## config.mk

```make
export PLATFORM = asap7
export DESIGN_NAME = instr_fetch_queue
export DESIGN_NICKNAME = d
export VERILOG_FILES = /design/src/rtl/instr_fetch_queue.sv
export SDC_FILE = /design/constraint.sdc
export NUM_CORES = 1
export LEC_CHECK = 0
export ABC_CLOCK_PERIOD_IN_PS = 470
export BUFFER_PORTS_ARGS = -buffer_cell BUFx2_ASAP7_75t_R
export CAP_MARGIN = 15
export CORE_MARGIN = 2.5
export CORE_UTILIZATION = 31
export CORNER = TC
export DETAILED_ROUTE_END_ITERATION = 8
export HOLD_SLACK_MARGIN = 8.0
export SYNTH_ARGS = -nofsm -noshare
export SYNTH_HDL_FRONTEND = slang
export SYNTH_SLANG_ARGS = --single-unit
```

## constraint.sdc

```tcl
# times in ps, capacitances in fF
create_clock -name i_clk -period 470 [get_ports i_clk]
set_input_delay 47 -clock i_clk [delete_from_list [all_inputs] [get_ports i_clk]]
set_output_delay 47 -clock i_clk [all_outputs]
set_load 10 [all_outputs]
```

## src/rtl/instr_fetch_queue.sv

```systemverilog
// Instruction-fetch front end: owns the PC, issues 1-cycle-latency word reads to
// instruction memory and queues returned {pc, instr} pairs for decode.
module instr_fetch_queue #(
    parameter int              XLEN     = 32,
    parameter logic [XLEN-1:0] RESET_PC = '0,
    parameter int              DEPTH    = 4
) (
    input  logic            i_clk,
    input  logic            i_reset,
    output logic            o_imem_req,
    output logic [XLEN-1:0] o_imem_addr,
    input  logic [31:0]     i_imem_rdata,
    output logic            o_id_valid,
    output logic [31:0]     o_id_instr,
    output logic [XLEN-1:0] o_id_pc,
    input  logic            i_id_ready,
    input  logic            i_redirect,
    input  logic [XLEN-1:0] i_redirect_pc,
    output logic            o_full
);

    localparam int              PW       = $clog2(DEPTH);
    localparam int              CW       = $clog2(DEPTH + 1);
    localparam logic [CW-1:0]   FULL_CNT = CW'(DEPTH);
    localparam logic [CW:0]     CREDITS  = (CW + 1)'(DEPTH);

    typedef struct packed {
        logic [XLEN-1:0] pc;
        logic [31:0]     instr;
    } entry_t;

    logic [XLEN-1:0] fetch_pc;
    logic [XLEN-1:0] req_pc;
    logic            inflight;
    logic [PW-1:0]   wr_ptr;
    logic [PW-1:0]   rd_ptr;
    logic [CW-1:0]   count;
    logic [CW-1:0]   count_next;
    logic            full_q;
    entry_t          mem [DEPTH];

    logic            issue;
    logic            push;
    logic            pop;
    logic [CW:0]     credits_used;

    // A slot is reserved at issue time, so a returning word always has room.
    assign credits_used = {1'b0, count} + {{CW{1'b0}}, inflight};
    assign issue        = i_reset && !i_redirect && (credits_used < CREDITS);
    assign push         = inflight && !i_redirect;
    assign pop          = (count != '0) && i_id_ready && !i_redirect;

    assign o_imem_req  = issue;
    assign o_imem_addr = fetch_pc;
    assign o_id_valid  = (count != '0);
    assign o_id_instr  = o_id_valid ? mem[rd_ptr].instr : '0;
    assign o_id_pc     = o_id_valid ? mem[rd_ptr].pc    : '0;
    assign o_full      = full_q;

    // NOTE: every variable assigned in always_comb gets a default first, so no latch can be inferred.
    always_comb begin
        count_next = count;
        case ({push, pop})
            2'b10:   count_next = count + CW'(1);
            2'b01:   count_next = count - CW'(1);
            default: count_next = count;
        endcase
    end

    // NOTE: sequential state uses non-blocking assignments so every flop samples pre-edge values.
    always_ff @(posedge i_clk or negedge i_reset) begin
        if (!i_reset) begin
            fetch_pc <= RESET_PC;
            req_pc   <= '0;
            inflight <= 1'b0;
            wr_ptr   <= '0;
            rd_ptr   <= '0;
            count    <= '0;
            full_q   <= 1'b0;
        end else if (i_redirect) begin
            // Masking keeps every redirect bit in use while forcing word alignment.
            fetch_pc <= i_redirect_pc & ~XLEN'(3);
            inflight <= 1'b0;
            wr_ptr   <= '0;
            rd_ptr   <= '0;
            count    <= '0;
            full_q   <= 1'b0;
        end else begin
            if (issue) begin
                fetch_pc <= fetch_pc + XLEN'(4);
                req_pc   <= fetch_pc;
            end
            inflight <= issue;
            if (push) wr_ptr <= wr_ptr + PW'(1);
            if (pop)  rd_ptr <= rd_ptr + PW'(1);
            count    <= count_next;
            full_q   <= (count_next == FULL_CNT);
        end
    end

    // NOTE: queue storage is not reset; count gates every read, so stale contents are never visible.
    always_ff @(posedge i_clk) begin
        if (push) mem[wr_ptr] <= '{pc: req_pc, instr: i_imem_rdata};
    end

    a_no_overflow: assert property (@(posedge i_clk) disable iff (!i_reset)
        !(push && count == FULL_CNT))
        else $error("push into full fetch queue");

endmodule
```

## Yosys cells after proc, flatten, opt, wreduce, memory -nomap -nowiden

Memories as Yosys holds them, arrays and structs flattened.
Cells that the tools add are included.

- Add/subtract/negate cells: 6
- Multiply operators: 0
- Divide/modulo/power cells: 0
- Magnitude comparators: 1
- Eq/ne operators: 3
- Shifts and indexed selects: 0
- Muxes and demuxes: 14
- Bitwise logic cells: 1
- Reductions and logical operators: 11

Operator list:

| cell | count |
|---|---|
| two-way mux 32 bit | 4 |
| adder 32 x 3 -> 32 bit (second input constant) | 1 |
| two-way mux 2 bit | 4 |
| one-hot mux 3 bit (2 select lines) | 1 |
| nonzero test 2 bit | 3 |
| logical AND 1 bit | 5 |
| adder 2 x 1 -> 2 bit (second input constant) | 2 |
| adder 3 x 1 -> 4 bit | 1 |
| < comparator 4 x 3 -> 1 bit (second input constant) | 1 |
| two-way mux 1 bit | 4 |
| adder 3 x 1 -> 3 bit (second input constant) | 1 |
| equality test 3 bit (second input constant) | 1 |
| two-way mux 3 bit | 1 |
| nonzero test 3 bit | 1 |
| subtractor 3 x 1 -> 3 bit (second input constant) | 1 |
| equality test 2 x 1 -> 1 bit (second input constant) | 1 |
| equality test 2 bit (second input constant) | 1 |
| AND reduction 2 bit | 1 |
| zero test 1 bit | 1 |
| NOT 1 bit | 1 |

- Register bits: 73
- Bits in latches: 0
- Bits in writable memories: 256
- Memory bits (read-only): 0
- Input bits: 68
- Word-level logic and storage cells: 44
- Memories kept: 1

Memories:

| memory | depth | bits a word | rd ports | clocked after memory_dff | write ports | line | text |
|---|---|---|---|---|---|---|---|
| mem | 4 | 64 | 1 | 0 | 1 | 40 | `entry_t mem [DEPTH];` |

## Logic depth before layout (Yosys ltp)

- Depth after elaboration: 7
- Depth in mapped cells: 8
- Gate-level depth less buffers: 6

## Least setup slack after synthesis

OpenSTA, ideal clock, no wires.

- Kind: register -> register
- Start: register fetch_pc[10], in the netlist o_imem_addr[10]
- End: register fetch_pc[23], in the netlist o_imem_addr[23]
- Setup time: 21.6 ps
- Data arrival time: 271.8 ps
- Setup slack: 176.6 ps
- Stages on the path, launching flop included: 7
- Path buffers: 1
- Path through: DFFASRHQNx1 OR5x1 OR3x1 BUFx6f NOR2x1 AND5x1 AO221x2

- Word-level cells in the longest chain between the ends: 3

Ends and longest elaborated chain:

| element | line | text |
|---|---|---|
| start, declared | 32 | `logic [XLEN-1:0] fetch_pc;` |
| start signal, assigned | 82 | `fetch_pc <= i_redirect_pc & ~XLEN'(3);` |
| start signal, assigned | 90 | `fetch_pc <= fetch_pc + XLEN'(4);` |
| adder 32 x 3 -> 32 bit | 90 |  |
| two-way mux 32 bit | 89 | `if (issue) begin` |
| two-way mux 32 bit | 80 | `end else if (i_redirect) begin` |

Every way passes these cells. The select of a mux whose other input is x is not followed.
A chain may end at the register's enable or synchronous reset.

## Worst setup path after layout

- Start: register rd_ptr[1]
- End: output o_id_instr[11]

- Word-level cells in the longest chain between the ends: 2

Ends and longest elaborated chain:

| element | line | text |
|---|---|---|
| start, declared | 36 | `logic [PW-1:0] rd_ptr;` |
| start signal, assigned | 95 | `if (pop) rd_ptr <= rd_ptr + PW'(1);` |
| memory read (4 x 64 bit) | n/a |  |
| two-way mux 32 bit | 56 | `assign o_id_instr = o_id_valid ? mem[rd_ptr].instr : '0;` |
| end, declared | 14 | `output logic [31:0] o_id_instr,` |

Every way passes these cells.

==> results.toml <==
[run_status]
outcome = "complete, no violations"

[final_layout]
fin_cells = 2216
layout-area-overhead-vs-synth_pct = 15.5
fillers = 3282
antenna-diode-count = 0
final_common_cell = "BUFx2_ASAP7_75t_R"
num-nets-final = 2028
fin_util_pct = 36.4
most-common-layout-cells = "BUFx2_ASAP7_75t_R (312), DFFHQNx1_ASAP7_75t_R (248), NAND2x1_ASAP7_75t_R (210)"
fraction_of_final_layout_cells_with_drive_strength_greater_than_1_pct = 41.3

[die]
fp.dieH_um = 31.6
coreArea_um2 = 693
die-area_um2 = 995
row_count = 97
num_ports = 167
initial_utilization_pct = 31.5
floorplan.die.width_um = 31.6

[placed_design]
globalplace.congestion = 0.518
hpwl_um = 3290
placed_cells = 2033
portBuffers = 160

[global_routing]
global_route.usage.m4_pct = 2.17
grtUsageTotal_pct = 5.91
gr-total-overflow = 0
gr-usage-m3_pct = 11.8
groute.layer.m2.usage_pct = 14.0
grt_first_pass_wirelength_um = 7730
grt_start_max_net_pins = 104
grt_busiest_layer = "M2"
grt_pass1_vias = 14100

[clock_tree]
worstSkewPairLatency_ps = 91
cts-buffers-inserted = 19
worst_setup_hold_path_clk_slew_ps = 16
clockBufferDepth = 3
cts_root_buffer = "BUFx8_ASAP7_75t_R"
cts.sink_count = 317
clock_tree_from_tritoncts = "done"
htreeDepth = 1
cts_setup_buffers = 0

[synth]
yosysSeqAreaShare_pct = 45.1
syn_area_per_cell_um2 = 0.131
yosys_register_bits = 317
syn_inst = 1663
share_of_async_settable_or_async_resettable_flops_after_synthesis_pct = 21.8
synth_ff_type = "DFFHQNx1_ASAP7_75t_R"
yosysWarnings = 1
yosys.cell_types.count = 42
netlist_area_um2 = 219

[setup_path]
crit_path_max_fanout = 103
timing.critical_path.to_type = "output port"
timing.critical_path.from_type = "flop"
crit_required_ps = 423
worst-endpoint-arrival_ps = 421
crit_family = "buffers and inverters"
slowest_stage = "DFFASRHQNx1_ASAP7_75t_R"
timing.critical_path.cells = "BUFx10 -> NAND2x1 -> OA211x2 -> OA21x2 -> BUFx2"
buf_inv_stages_crit_path = 2
cp_slowest_stage_delay_ps = 69
worst-setup-path-type = "flop to output port"

[pwr]
power.share.switching_pct = 32.5
vdd.ir_drop.worst_mv = 4.21
leakage_power_figure_uw = 0.221
internal_power_uw = 1680
total_switching_power_uw = 808
share_comb_of_total_power_pct = 28.8
p_per_area_mw_per_mm2 = 9860
seqPwrFrac_pct = 46.0
power.share.clock_pct = 25.2

[sta]
worst_clock_skew_ps = 9.34
maxClockFrequency_ghz = 2.14
post_route_fraction_of_the_period_consumed_by_the_critical_path_pct = 99.6
worst_pin_slew_ps = 248
hold-worst-slack_ps = 13.7
final.min_clock_period_ps = 468
tns_ps = 0
report.final.slew_viol_count = 0
maxSlewHeadroom_pct = 22.5
rsz0062_at_grt = "no"
finalSetupViolCount = 0
timing_hold_violations_final = 0

[drt]
avgViaCountPerCell = 6.89
drt-wirelength-per-cell_um = 2.29
detail-route-antenna-nets = 0
drt_iter0_markers = 311
drt-pass1-iter-count = 4
drc = 0
wl_um = 5070
vias = 15300

[job]
max-cap-violations = 0

[worst_hold_path]
worstHoldPathType = "primary input to flop"
## sequential cells by signal (all words and copies together) (netlist names)
name	cells
o_full	1
mem	248
o_imem_addr	30
rd_ptr	2
count	3
wr_ptr	2
req_pc	30
inflight	1
## power by group through the flow
stage / registers (uW) / logic [uW] / clock network [uW]
floorplan: 1150 / 592 / 0
global placement: 1170 / 691 / 0
detailed placement: 1170 / 699 / 0
CTS: 1150 / 723 / 639
global route: 1150 / 753 / 662
finish: 1140 / 717 / 627
## synth_stat cells, types with 5 or more instances
library cell / number / area, um^2
DFFHQNx1_ASAP7_75t_R: 248 / 72.3
NAND2x1_ASAP7_75t_R: 210 / 18.4
INVx1_ASAP7_75t_R: 168 / 7.35
AO21x1_ASAP7_75t_R: 157 / 13.7
OA21x2_ASAP7_75t_R: 153 / 15.6
AND2x2_ASAP7_75t_R: 138 / 12.1
OA211x2_ASAP7_75t_R: 127 / 14.8
BUFx2_ASAP7_75t_R: 122 / 8.89
NOR2x1_ASAP7_75t_R: 81 / 7.09
AOI21x1_ASAP7_75t_R: 70 / 8.16
DFFASRHQNx1_ASAP7_75t_R: 69 / 26.2
OR3x1_ASAP7_75t_R: 17 / 1.49
AND3x1_ASAP7_75t_R: 13 / 1.14
OR4x1_ASAP7_75t_R: 12 / 1.22
AO32x1_ASAP7_75t_R: 11 / 1.28
AO221x1_ASAP7_75t_R: 6 / 0.875
AO22x1_ASAP7_75t_R: 5 / 0.656
## repair_timing
action,CTS,global route
hold buffers,145,4
hold endpoints to repair,171,4
resized for setup,0,0
## final timing paths
check                                              endpoint  cells after the start  slack [ps]                  start
worst max-delay path                         o_id_instr[11]                      5           2  rd_ptr[1]$_DFFE_PN0P_
worst min register to register         mem[0][48]$_DFFE_PP_                      1          53   mem[0][48]$_DFFE_PP_
worst max register to register  o_imem_addr[11]$_DFFE_PN0P_                      7          88     count[0]$_DFF_PN0_
max in group asynchronous        o_imem_addr[6]$_DFFE_PN0P_                      3         382                i_reset
worst min-delay path                   mem[2][12]$_DFFE_PP_                      4          14       i_imem_rdata[12]
min in group asynchronous            req_pc[27]$_DFFE_PN0P_                      3          21                i_reset
## metrics by stage
stage               area (um^2)  power [uW]  setup WS [ps]
floorplan                   222        1740            177
global placement            234        1860            115
detailed placement          234        1870            116
CTS                         252        2510           30.2
global route                252        2570           6.27
finish                      252        2490           1.87
## routing by layer
layer	wire length, um	part of all wire [%]
M7	0	0
M5	105	2.1
M3	2370	47
M4	484	9.5
M6	0	0
M2	2120	42
## worst reg2reg max path, stage delays in order, from the launching register on
cell	delay [ps]
DFFASRHQNx1_ASAP7_75t_R	93
NOR3x1_ASAP7_75t_R	33
OR3x2_ASAP7_75t_R	45
BUFx6f_ASAP7_75t_R	38
AND2x4_ASAP7_75t_R	84
OR3x1_ASAP7_75t_R	35
AO22x1_ASAP7_75t_R	26
BUFx2_ASAP7_75t_R	19
## cell families (layout without fill, tap and decap cells)
logic type      after synthesis  after routing  share of synthesized area, %
xor+xnor                      6              6                         0.440
flops                       317            317                          45.1
simple gates                498            498                          20.5
buf+inv                     299            538                          7.89
compound gates              541            541                          26.1
other cells                   2             73                        0.0400
## layout make-up
type / instances / area, um^2 / area share (%)
well taps: 243 / 7.09 / 2.81
multi-input cells: 1045 / 103 / 40.7
tie cells: 73 / 3.19 / 1.26
clock inverters: 3 / 0.306 / 0.121
inverters: 169 / 7.44 / 2.95
clock buffers: 31 / 7.65 / 3.03
flip-flops and latches: 317 / 98.5 / 39.0
repair buffers: 335 / 25.6 / 10.1
Power figures use the tool's default switching activity.
